--- config.mk ---
export PLATFORM = ihp-sg13g2
export DESIGN_NAME = piso_tx_flat
export DESIGN_NICKNAME = d
export VERILOG_FILES = /design/src/rtl/piso_pkg.sv /design/src/rtl/piso_tx_if.sv /design/src/rtl/piso_tx.sv /design/src/flat_wrapper.sv
export SDC_FILE = /design/constraint.sdc
export NUM_CORES = 1
export LEC_CHECK = 0
export BUFFER_PORTS_ARGS = -buffer_cell sg13g2_buf_2
export CELL_PAD_IN_SITES_DETAIL_PLACEMENT = 0
export CELL_PAD_IN_SITES_GLOBAL_PLACEMENT = 1
export CORE_AREA = 20 20 83 86
export CTS_CLUSTER_DIAMETER = 40
export CTS_CLUSTER_SIZE = 8
export DETAILED_ROUTE_END_ITERATION = 7
export DIE_AREA = 0 0 103 106
export HOLD_SLACK_MARGIN = 0.1
export PLACE_DENSITY = 0.6
export RECOVER_POWER = 50
export SYNTH_ARGS = -nofsm -noshare
export SYNTH_HDL_FRONTEND = slang
export SYNTH_SLANG_ARGS = --single-unit
--- constraint.sdc ---
create_clock -name clk -period 1.25 [get_ports clk]
set_input_delay 0.0625 -clock clk [delete_from_list [all_inputs] [get_ports clk]]
set_output_delay 0.0625 -clock clk [all_outputs]
set_load 0.01 [all_outputs]
--- src/rtl/piso_pkg.sv ---
// Shared types and constants for the parallel-in, serial-out transmitter.
package piso_pkg;

    localparam int unsigned DEFAULT_N = 8;

    typedef enum logic {
        IDLE  = 1'b0,
        SHIFT = 1'b1
    } state_t;

endpackage

--- src/rtl/piso_tx_if.sv ---
// Word handshake plus serial output bundle; master is the word source, slave is the transmitter.
interface piso_tx_if
    import piso_pkg::*;
#(
    parameter int unsigned N = DEFAULT_N
);
    logic [N-1:0] in_data;
    logic         in_valid;
    logic         in_ready;
    logic         ser_out;
    logic         ser_valid;
    logic         ser_last;
    logic         busy;

    modport master (
        output in_data, in_valid,
        input  in_ready, ser_out, ser_valid, ser_last, busy
    );

    modport slave (
        input  in_data, in_valid,
        output in_ready, ser_out, ser_valid, ser_last, busy
    );
endinterface

--- src/rtl/piso_tx.sv ---
// Parallel-in, serial-out transmitter: one N-bit word per handshake, one bit per clock,
// gapless when the next word is offered on the last bit.
module piso_tx
    import piso_pkg::*;
#(
    parameter int unsigned N         = DEFAULT_N,
    parameter bit          MSB_FIRST = 1'b1
) (
    input logic       clk,
    input logic       reset_n,
    piso_tx_if.slave  bus
);
    localparam int unsigned CW = $clog2(N);

    state_t        state;
    logic [N-1:0]  sreg;
    logic [N-1:0]  sreg_shift;
    logic [CW-1:0] cnt;
    logic          out_q;
    logic          valid_q;
    logic          last_q;
    logic          busy_q;
    logic          xfer;

    // Bit at the output end of a word
    function automatic logic out_bit(input logic [N-1:0] w);
        return MSB_FIRST ? w[N-1] : w[0];
    endfunction

    always_comb begin
        sreg_shift = MSB_FIRST ? {sreg[N-2:0], 1'b0} : {1'b0, sreg[N-1:1]};
    end

    // Ready is a decode of registered state only; last_q implies SHIFT at count N-1
    assign bus.in_ready = (state == IDLE) || last_q;
    assign xfer         = bus.in_valid && bus.in_ready;

    always_ff @(posedge clk or negedge reset_n) begin
        if (!reset_n) begin
            state   <= IDLE;
            sreg    <= '0;
            cnt     <= '0;
            out_q   <= 1'b0;
            valid_q <= 1'b0;
            last_q  <= 1'b0;
            busy_q  <= 1'b0;
        end else if (xfer) begin
            state   <= SHIFT;
            sreg    <= bus.in_data;
            cnt     <= '0;
            out_q   <= out_bit(bus.in_data);
            valid_q <= 1'b1;
            last_q  <= 1'b0;
            busy_q  <= 1'b1;
        end else if (state == SHIFT && !last_q) begin
            sreg    <= sreg_shift;
            cnt     <= cnt + CW'(1);
            out_q   <= out_bit(sreg_shift);
            last_q  <= (cnt == CW'(N - 2));
        end else if (last_q) begin
            // Final bit shown with no follow-on word: drop back to idle
            state   <= IDLE;
            out_q   <= 1'b0;
            valid_q <= 1'b0;
            last_q  <= 1'b0;
            busy_q  <= 1'b0;
        end
    end

    assign bus.ser_out   = out_q;
    assign bus.ser_valid = valid_q;
    assign bus.ser_last  = last_q;
    assign bus.busy      = busy_q;

endmodule

--- src/flat_wrapper.sv ---
// flat-port wrapper written by rule: the top's interface ports become plain ports
module piso_tx_flat import piso_pkg::*;
#(
    parameter int unsigned N         = DEFAULT_N,
    parameter bit          MSB_FIRST = 1'b1
)
  (clk, reset_n, bus_in_data, bus_in_valid, bus_in_ready, bus_ser_out, bus_ser_valid, bus_ser_last, bus_busy);
  piso_tx_if #(.N(N)) bus_i ();
  input logic clk;
  input logic reset_n;
  input wire logic [$bits(bus_i.in_data)-1:0] bus_in_data;
  input wire logic [$bits(bus_i.in_valid)-1:0] bus_in_valid;
  output wire logic [$bits(bus_i.in_ready)-1:0] bus_in_ready;
  output wire logic [$bits(bus_i.ser_out)-1:0] bus_ser_out;
  output wire logic [$bits(bus_i.ser_valid)-1:0] bus_ser_valid;
  output wire logic [$bits(bus_i.ser_last)-1:0] bus_ser_last;
  output wire logic [$bits(bus_i.busy)-1:0] bus_busy;
  assign bus_i.in_data = bus_in_data;
  assign bus_i.in_valid = bus_in_valid;
  assign bus_in_ready = bus_i.in_ready;
  assign bus_ser_out = bus_i.ser_out;
  assign bus_ser_valid = bus_i.ser_valid;
  assign bus_ser_last = bus_i.ser_last;
  assign bus_busy = bus_i.busy;
  piso_tx #(.N(N), .MSB_FIRST(MSB_FIRST)) u_core (.clk(clk), .reset_n(reset_n), .bus(bus_i));
endmodule
== After elaboration in Yosys (flattened, before gate mapping) ==
Cells that the tools add are included.
Cells by class
  bitwise logic cells: 1
  add/subtract/negate cells: 1
  eq/ne operators: 2
  mux-type cells: 11
  reduce and logical (&&, ||, !) cells: 8
Operator list (count)
  $mux W7: 2
  $mux W1: 7
  $mux W3: 2
  $reduce_bool A2 Y1: 2
  $add A3 B1 Y3 const B: 1
  $eq A3 B3 Y1 const B: 1
  $reduce_bool A3 Y1: 1
  $logic_and A1 B1 Y1: 2
  $ne A2 B1 Y1 const B: 1
  $reduce_and A2 Y1: 1
  $logic_not A1 Y1: 1
  $logic_or A1 B1 Y1: 1
  $not A1 Y1: 1
Word-level totals
  bits of input ports: 11
  register bits: 13
  output and inout port bits: 5
  word-level logic and storage cells: 28

== Depth between registers and ports, before layout ==
Gate-level depths: netlist (run 1).
  depth in word-level cells: 5
  depth in mapped cells: 5
  depth with buffers taken out: 4

== Least setup slack after synthesis (run 1) ==
Ideal clock, no wire load.
  path kind: flip-flop to flip-flop
  start point: reg u_core.state
  end point: reg u_core.cnt[2]
  arrival time: 0.671 ns
  setup time: 0.127 ns
  buffers on the path: 1
  clock period less this slack: 0.797 ns
  required time: 1.123 ns
  setup slack: 0.453 ns
  stages on the path, launching flop included: 5
  path through: dfrbpq_1 > nor2b_2 > buf_8 > mux2_1 > o21ai_1
Between the ends
  longest elaborated chain between the ends: 4
  elaborated cells on any way between the ends: 6
  those cells by class: mux: 1; bitwise: 1; reduce/logical: 4
RTL lines
  start: declaration: line piso_tx.sv:15  | state_t state;
  start signal: assignment: line piso_tx.sv:40  | state <= IDLE;
  start signal: assignment: line piso_tx.sv:48  | state <= SHIFT;
  start signal: assignment: line piso_tx.sv:62  | state <= IDLE;
  $not A1 Y1: line piso_tx.sv:35  | assign bus.in_ready = (state == IDLE) || last_q;
  $logic_or A1 B1 Y1: line piso_tx.sv:35
  $logic_and A1 B1 Y1: line piso_tx.sv:36  | assign xfer = bus.in_valid && bus.in_ready;
  $mux W3 / $reduce_bool A2 Y1 (equally long branches)
  end signal: assignment: line piso_tx.sv:57  | cnt <= cnt + CW'(1);
  end: declaration: line piso_tx.sv:18  | logic [CW-1:0] cnt;
Several ways; a longest one is shown, not always the timed one.
A chain may end at the register's enable or synchronous reset.

== Final worst setup path (run 1) ==
  start point: reg u_core.state
  end point: reg u_core.out_q (netlist: u_core.bus.ser_out)
Between the ends
  longest elaborated chain between the ends: 4
  elaborated cells on any way between the ends: 7
  those cells by class: mux: 2; bitwise: 1; reduce/logical: 4
RTL lines
  $not A1 Y1: line piso_tx.sv:35
  $logic_or A1 B1 Y1: line piso_tx.sv:35
  $logic_and A1 B1 Y1: line piso_tx.sv:36
  $reduce_bool A3 Y1 (no source line) / $mux W1 (equally long branches)
  end signal: assignment: line piso_tx.sv:51  | out_q <= out_bit(bus.in_data);
  end signal: assignment: line piso_tx.sv:58  | out_q <= out_bit(sreg_shift);
  end: declaration: line piso_tx.sv:19  | logic out_q;
Several ways; a longest one is shown, not always the timed one.

==> results_dict.tcl, run 1 <==
set metrics [dict create \
    cts_buffers 3 \
    crit_arrival_ns 1.15 \
    port_buffers 15 \
    area_delta_synth_final_pct 17.01 \
    ioPinCount 16 \
    startpoint_type "register" \
    yosys_warnings 1 \
    setup_violations 0 \
    drtAntennaViolNets 0 \
    cts.clk_slew.worst_paths_ns 0.08 \
    cts_resized 0 \
    htreeDepth 1 \
    slew_violations 0 \
    wl_metal2_um 1051 \
    post-route-util_pct 35.38 \
    well_tap_count 0 \
    dpl-instance-area_sq_um 1252 \
    grt_pass1_wl_um 2988 \
    setup_tns_ns 0 \
    clock_latency_ns 0.17 \
    dr.pass1.iters 2 \
    wl_per_cell_um 21.61 \
    crit_slowest_cell "dlygate4sd3_1" \
    drt_iter0_markers 8 \
    syn_area_per_cell_sq_um 17.83 \
    clock.fmax_ghz 0.9187 \
    wl_metal4_um 0 \
    leakage_uw 0.1543 \
    critPathMaxFanout 8 \
    worst_slew_pin_slew_ns 0.2359 \
    cp.buffers_inverters 3 \
    die_h_um 106 \
    final_nets 100 \
    worstPathRequired_ns 1.31 \
    cts_tree "built" \
    peakVddDrop_mv 4.424 \
    synthCells 64 \
    finalHoldViolCount 0 \
    antennaDiodeCount 0 \
    start_util_pct 30.24 \
    slew_headroom_pct 90.59 \
    status "completed" \
    ctsLongestPathBuffers 2 \
    total_power_uw 1358 \
    cp_cell_sequence "nor2b_2 -> buf_8 -> inv_1 -> nand3_1 -> dlygate4sd3_1 -> o21ai_1" \
    grt.overflow.total 0 \
    gp_congestion 0.4719 \
    final_area_sq_um 1335 \
    rsz0062_at_grt "no" \
    synth_area_sq_um 1141 \
    path_delay_family "buffers and inverters" \
    drv_fanout 0 \
    clock-sinks 13 \
    ys_ff_latch 13 \
    wl_metal3_um 850 \
    crit_type "register to register" \
    dieArea_sq_um 10920 \
    rows 16 \
    drive_above_1_share_pct 20.45 \
    drc 0 \
    synth_fp_nets 75 \
    yosysSeqAreaShare_pct 55.80 \
    antenna_found_initial 0 \
    hp-class "primary input to register" \
    p_per_area_nw_per_um2 1017 \
    maxCapViolCount 0 \
    fp.dieW_um 103 \
    fin_crit_ns 1.088 \
    hpwl_um 1449 \
    grt_pass1_vias 502 \
    avgViaCountPerCell 5.591 \
    cpPeakStageDelay_ns 0.38 \
    grt_usage_pct 2.572 \
    num_vias 492 \
    crit_path_end_kind "register" \
    totalWireLength_um 1902 \
    core-area_sq_um 3774 \
    synth_cell_type_count 15 \
    grt_max_degree 9 \
    cts-root-buf "buf_2" \
    period_share_pct 87.08 \
    clock_skew_ns 0.008301 \
]
[synth_stat cells (all sizes together)]
master,count,share of area [%]
buf,4,6.8
mux2,2,3.2
nand3,1,0.79
a22oi,1,0.95
nor2b,2,1.9
a21oi,9,7.2
and4,1,1.4
nand2,10,6.4
dfrbpq,13,56
and2,7,5.6
inv,4,1.9
o21ai,9,7.2
nand4,1,0.95
[cell usage in the layout (no fill, tap or decap), drive strengths merged]
master,count
buf,24
a22oi,1
dfrbpq,13
and4,1
and2,7
nand2,10
o21ai,9
nand4,1
nand3,1
nor2b,2
dlygate4sd3,3
a21oi,9
inv,5
mux2,2
[registers in the layout (all words and copies together) (netlist names)]
| name | cells |
|---|---|
| u_core.cnt | 3 |
| u_core.state | 1 |
| u_core.sreg | 7 |
| u_core.bus.ser_out | 1 |
| u_core.bus.ser_last | 1 |
[layer usage]
metal	GRT usage (%)	vias to the layer above	share of wire [%]
Metal2	6.897	219	55
Metal3	3.851	0	45
Metal4	0	0	0
Metal5	0	-	0
Metal1	-	273	-
[worst reg2reg max path, delay by kind of cell (launching register included)]
| kind | cells | stage delay (ns) |
|---|---|---|
| simple gates | 2 | 0.19 |
| compound gates | 1 | 0.04 |
| flops | 1 | 0.23 |
| buf+inv | 3 | 0.52 |
[final cells by class]
| class | instances | area, sq um |
|---|---|---|
| sequential | 13 | 636.9 |
| multi-input combinational | 43 | 404.6 |
| timing repair buffer | 24 | 239.5 |
| inverter | 4 | 21.77 |
| fill | 267 | 2439 |
| clock buffer | 3 | 27.22 |
| clock inverter | 1 | 5.443 |
[metrics by stage]
stage / setup WS [ns] / std cells / hold slack, ns
final: 0.1615 / 88 / 0.1197
after CTS: 0.05593 / 87 / 0.1075
after global routing: 0.09575 / 88 / 0.1202
after detailed placement: 0.3029 / 80 / 0.2410
after floorplan: 0.4527 / 64 / 0.1595
after global placement: 0.3408 / 80 / 0.2369
[cell families (layout without fill, tap and decap cells)]
logic type,after synthesis,after routing,share of synthesized area [%]
and+or+nand+nor,22,22,17.01
AOI/OAI and AO/OA,19,19,15.26
DFF,13,13,55.80
buffers and inverters,8,32,8.744
muxes,2,2,3.180
[where the power goes]
| part | switching [uW] | internal, uW | total (uW) |
|---|---|---|---|
| combinational | 181 | 199 | 380 |
| clock | 86.1 | 50.8 | 137 |
| sequential | 65.1 | 775 | 840 |
[worst paths after layout]
kind	slack, ns	endpoint	start	cells past startpoint
worst min-delay path	0.12	u_core.state	bus_in_valid	3
max in group asynchronous	0.77	u_core.sreg[4]	reset_n	2
worst min register to register	0.29	u_core.sreg[5]	u_core.sreg[4]	2
worst max-delay path	0.16	u_core.bus.ser_out	u_core.state	6
worst max register to register	0.16	u_core.bus.ser_out	u_core.state	6
min in group asynchronous	0.18	u_core.sreg[3]	reset_n	1
[what timing repair did]
item                                    4_1_cts  5_1_grt
hold buffers                                  3        0
hold endpoints to repair                      2        0
setup buffers                                 0        1
endpoints found under the setup margin        0        1
(Power assumes the default switching activity.)
==> run 2: changes to the inputs <==
Settings changed: CORE_AREA 20 20 83 86 to 25 25 88 91, DIE_AREA 0 0 103 106 to 0 0 113 116.
==> run 2 against run 1 <==
Clock power hardly changed; register-to-register slack improved by 0.13 ns; critical path type is now register to primary output; largest cell class unchanged; first-iteration DRC count grew to 2.9 times the previous value; critical endpoint is now bus_in_ready; hold slack better by 0.0064 ns; setup slack better by 0.089 ns; clock skew decreased by 0.0020 ns.
==> results_dict.tcl, run 2 (synthesis results as in run 1) <==
set metrics [dict create \
    status "completed" \
    postCtsSetupRepairBufs 0 \
    grt.overflow.total 0 \
    seqCellArea_sq_um 636.9 \
    start_util_pct 28.46 \
    htreeDepth 1 \
    drv_fanout 0 \
    cts.clk_slew.worst_paths_ns 0.08 \
    grt_max_degree 9 \
    cts_buffers 3 \
    cp_num_cells 4 \
    grtUsagemetal4_pct 0 \
    die_h_um 116 \
    grt_pass1_vias 535 \
    grt_pass1_wl_um 3290 \
    antenna_found_initial 0 \
    stdcell_count 89 \
    cp.buffers_inverters 3 \
    top_regs "u_core.sreg (7), u_core.cnt (3)" \
    clock_latency_ns 0.18 \
    use_metal3_pct 3.275 \
    port_buffers 15 \
    drive_above_1_share_pct 16.85 \
    num_vias 485 \
    fin_crit_ns 0.9992 \
    slew_violations 0 \
    critPathCapture "bus_in_ready" \
    clock_skew_ns 0.006303 \
    largest_reg_flops 7 \
    r2r-end "u_core.cnt[2]" \
    clock.fmax_ghz 1.001 \
    placed_cells 81 \
    fp.dieW_um 113 \
    avgViaCountPerCell 5.449 \
    critPathMaxFanout 8 \
    clock-sinks 13 \
    startpoint_type "register" \
    grt_usage_pct 2.356 \
    gp_congestion 0.4722 \
    cts_resized 0 \
    cts_hold_buffers 3 \
    totalWireLength_um 1959 \
    multi_input_area_sq_um 404.6 \
    fillers 271 \
    cp_cell_sequence "nor2b_2 -> buf_1 -> inv_1 -> buf_2" \
    path_delay_family "buffers and inverters" \
    maxCapViolCount 0 \
    crit_arrival_ns 0.94 \
    worstPathRequired_ns 1.19 \
    post-route-util_pct 33.21 \
    rows 17 \
    hpwl_um 1575 \
    setup_violations 0 \
    drtAntennaViolNets 0 \
    r2r_cells 4 \
    crit_type "register to primary output" \
    grt_busiest_layer "Metal2" \
    p_per_area_nw_per_um2 990.9 \
    leakage_uw 0.1727 \
    dieArea_sq_um 13110 \
    whs_path_depth 4 \
    peakVddDrop_mv 4.140 \
    cts_tree "built" \
    hp-class "primary input to register" \
    ctsLongestPathBuffers 2 \
    worst_slew_pin_slew_ns 0.2241 \
    ff2ff_setup_slack_ns 0.29 \
    drc 0 \
    cpPeakStageDelay_ns 0.23 \
    rsz0062_at_grt "no" \
    drt_iter0_markers 23 \
    top_register "u_core.sreg" \
    final_area_sq_um 1332 \
    setup_tns_ns 0 \
    finalHoldViolCount 0 \
    final_nets 101 \
    final_cell_mix "13 x buf_2, 13 x dfrbpq_1, 11 x buf_1, 10 x nand2_1" \
    crit_path_end_kind "primary output" \
    dr.pass1.iters 4 \
    core-area_sq_um 4010 \
    area_delta_synth_final_pct 16.69 \
    cp-startpoint "u_core.state" \
    dpl-instance-area_sq_um 1243 \
    wl_per_cell_um 22.01 \
    slew_headroom_pct 91.06 \
    antennaDiodeCount 0 \
    cts-root-buf "buf_2" \
    crit_slowest_cell "dfrbpq_1" \
    metal2_usage_pct 6.470 \
    ioPinCount 16 \
    well_tap_count 0 \
    period_share_pct 79.94 \
    r2r_start "u_core.state" \
]
run 2: worst min-delay path by stage:
stage / slack (ns) / startpoint / endpoint
global route: 0.12 / bus_in_data[4] / u_core.sreg[4]
floorplan: 0.16 / reset_n / u_core.bus.ser_last
finish: 0.13 / bus_in_data[3] / u_core.sreg[3]
CTS: 0.10 / reset_n / u_core.sreg[2]
detailed placement: 0.24 / bus_in_data[7] / u_core.bus.ser_out
global placement: 0.24 / bus_in_data[0] / u_core.sreg[0]
run 2: per-stage QoR:
step	hold WS, ns	worst slack [ns]	total power, uW
floorplan	0.1595	0.4527	1152
detailed placement	0.2440	0.3074	1205
CTS	0.1002	0.2300	1343
global placement	0.2361	0.3244	1203
finish	0.1261	0.2508	1320
global route	0.1184	0.1277	1413
run 2: tightest hold or removal path: stages:
cell     delay [ns]
buf_2          0.06
and2_1         0.07
a21oi_1        0.05
o21ai_1        0.05
run 2: per-layer routing:
| layer | up-vias | wire [um] |
|---|---|---|
| Metal1 | 274 | - |
| Metal2 | 207 | 1144 |
| Metal3 | 4 | 803 |
| Metal4 | 0 | 10 |
| Metal5 | - | 0 |
run 2: report_power, final:
part | switching (uW) | internal (uW)
Clock | 85.5 | 50.7
Sequential | 62.0 | 776
Combinational | 180 | 165
Total | 328 | 992
run 2: area by class of cell:
cell class              instances  share of cell area (%)
clock buffers                   3                   2.044
clock inverters                 1                  0.4087
flip-flops and latches         13                   47.82
multi-input cells              43                   30.38
repair buffers                 25                   17.71
inverters                       4                   1.635
==> run 3: changes to the inputs <==
Settings changed: ABC_AREA from default to 1, PLACE_DENSITY 0.6 to 0.64.
Clock period 1.25 ns to 0.85 ns, I/O delays scaled along.
==> run 3 against run 2 <==
Global-route usage up 0.27 points; via count is 12% higher; final cell count up 15%; die area unchanged; total power is 56% higher; sequential share of layout area is 3.8 points lower; routed wire length up 16%; hold slack better by 0.0031 ns; setup slack worse by 0.18 ns; critical path depth rose by 1; core utilization up 3.0 points; clock power increased by 51%; highest routed layer unchanged.
==> results_dict.tcl, run 3 <==
set metrics [dict create \
    status "completed" \
    ys_top_cells_by_area "dfrbpq_1 56%, nand2_1 12%, nand3_1 12%" \
    critPathMaxFanout 7 \
    antennaDiodeCount 0 \
    start_util_pct 28.55 \
    clock.fmax_ghz 1.281 \
    port_buffers 15 \
    final_nets 114 \
    antenna_found_initial 0 \
    top_regs "u_core.sreg (7), u_core.cnt (3)" \
    finalHoldViolCount 0 \
    synthCells 71 \
    leakage_uw 0.1671 \
    r2r_start "u_core.state" \
    synth_cell_type_count 14 \
    yosysSeqAreaShare_pct 55.63 \
    wl_per_cell_um 22.20 \
    final_cell_mix "19 x nand2_1, 18 x buf_2, 15 x nand3_1, 12 x dfrbpq_1" \
    synthTopCellsByCount "19 x nand2_1, 15 x nand3_1, 13 x dfrbpq_1" \
    largest_reg_flops 7 \
    avgViaCountPerCell 5.343 \
    cts.clk_slew.worst_paths_ns 0.08 \
    clock-sinks 13 \
    peakVddDrop_mv 8.324 \
    grt_pass1_vias 567 \
    fp.dieW_um 113 \
    ys_ff_latch 13 \
    cts_tree "built" \
    crit_type "register to register" \
    grt_pass1_wl_um 3628 \
    synth_area_sq_um 1145 \
    maxCapViolCount 0 \
    top_register "u_core.sreg" \
    syn_area_per_cell_sq_um 16.13 \
    drt_iter0_markers 69 \
    worst_slew_pin_slew_ns 0.1920 \
    ioPinCount 16 \
    seqCellArea_sq_um 638.7 \
    area_delta_synth_final_pct 26.78 \
    yosys_warnings 1 \
    setup_ws_ns 0.06910 \
    slew_violations 0 \
    setup_violations 0 \
    dieArea_sq_um 13110 \
    core-area_sq_um 4010 \
    ctsLongestPathBuffers 2 \
    well_tap_count 0 \
    hp-class "primary input to register" \
    post-route-util_pct 36.20 \
    grt.overflow.total 0 \
    stdcell_count 102 \
    setup_tns_ns 0 \
    worstPathRequired_ns 0.91 \
    die_h_um 116 \
    drc 0 \
    dpl-instance-area_sq_um 1266 \
    drive_above_1_share_pct 24.51 \
    dr.pass1.iters 4 \
    synth_top_cell_by_area "dfrbpq_1" \
    grt_max_degree 9 \
    startpoint_type "register" \
    gp_congestion 0.4836 \
    cts-root-buf "buf_2" \
    fin_crit_ns 0.7809 \
    cts_buffers 3 \
    yosysMostFrequentCell "nand2_1" \
    clock_latency_ns 0.17 \
    multi_input_area_sq_um 399.2 \
    crit_arrival_ns 0.85 \
    slew_headroom_pct 92.34 \
    pre_cts_slack_ns 0.05841 \
    hpwl_um 1743 \
    hold_path_startpoint "bus_in_valid" \
    crit_slowest_cell "dfrbpq_2" \
    grt_usage_pct 2.630 \
    placed_cells 88 \
    p_per_area_nw_per_um2 1415 \
    fillers 264 \
    totalWireLength_um 2264 \
    period_share_pct 91.87 \
    cp_cell_sequence "inv_4 -> nor2_2 -> buf_1 -> nand4_1 -> nand2_1" \
    crit_path_end_kind "register" \
    final_common_cell "nand2_1" \
    htreeDepth 1 \
    rows 17 \
    cpPeakStageDelay_ns 0.23 \
    synth_fp_nets 82 \
    num_vias 545 \
    yosys_most_used_dff "dfrbpq_1" \
    drv_fanout 0 \
    clock_skew_ns 0.001648 \
    drtAntennaViolNets 0 \
    synth_top_area_share_pct 55.63 \
    cp-startpoint "u_core.state" \
    final_area_sq_um 1452 \
    rsz0062_at_grt "no" \
]
==> run 3: changes by cell type in the layout (fill, tap and decap cells not counted), sizes merged, moves of 2 or more <==
cell	delta
inv	+5
o21ai	-7
and2	-7
a21oi	-7
dlygate4sd3	+5
nor2b	-2
nand2	+11
nor2	+3
mux2	-2
nand3	+14
==> run 3: routing by layer <==
metal   wire length, um  global-route usage [%]  share of wire, %
Metal4               45                       0               2.0
Metal5                0                       0                 0
Metal3             1021                   4.591                45
Metal2             1197                   6.048                53
==> run 3: path summary, 6_finish.rpt <==
check                      slack, ns             endpoint  cells after the start
max                             0.07        u_core.cnt[2]                      5
min                             0.13       u_core.sreg[6]                      3
max reg2reg                     0.07        u_core.cnt[2]                      5
min reg2reg                     0.32       u_core.sreg[0]                      2
max in group asynchronous       0.11  u_core.bus.ser_last                      3
min in group asynchronous       0.54       u_core.sreg[0]                      2
==> run 3: final cells by class <==
type,instances,share of cell area [%]
clock buffers,3,1.875
clock inverters,1,0.3750
inverters,9,3.750
multi-input cells,46,27.50
flip-flops and latches,13,44.00
repair buffers,30,22.50
==> run 3: stage by stage <==
stage                     power, uW  hold slack, ns
final                          2054          0.1292
after global routing           2199          0.1324
after CTS                      2074          0.1028
after detailed placement       1836          0.2293
after global placement         1824          0.2255
after floorplan                1654          0.1395
==> run 3: cells by family after synthesis <==
group / synth area share, %
simple gates: 31.70
flops: 55.63
buf+inv: 9.509
compound gates: 3.170
==> run 3: power by group <==
group / switching [uW] / internal (uW)
registers: 91.2 / 1140
logic: 357 / 263
clock network: 131 / 74.8
total: 579 / 1470
==> run 3: timing repair <==
action,CTS,global route
hold endpoints to repair,8,4
endpoints found under the setup margin,1,6
gates cloned,0,0
hold buffers,8,1
gates resized for setup,1,2
pin swaps,0,0
setup buffers,1,0
==> run 3: critical path: cells and delay by family (launching register included) <==
kind	cells	cell delay [ns]
flip-flops	1	0.23
buffers and inverters	2	0.17
AND/OR/NAND/NOR	3	0.26
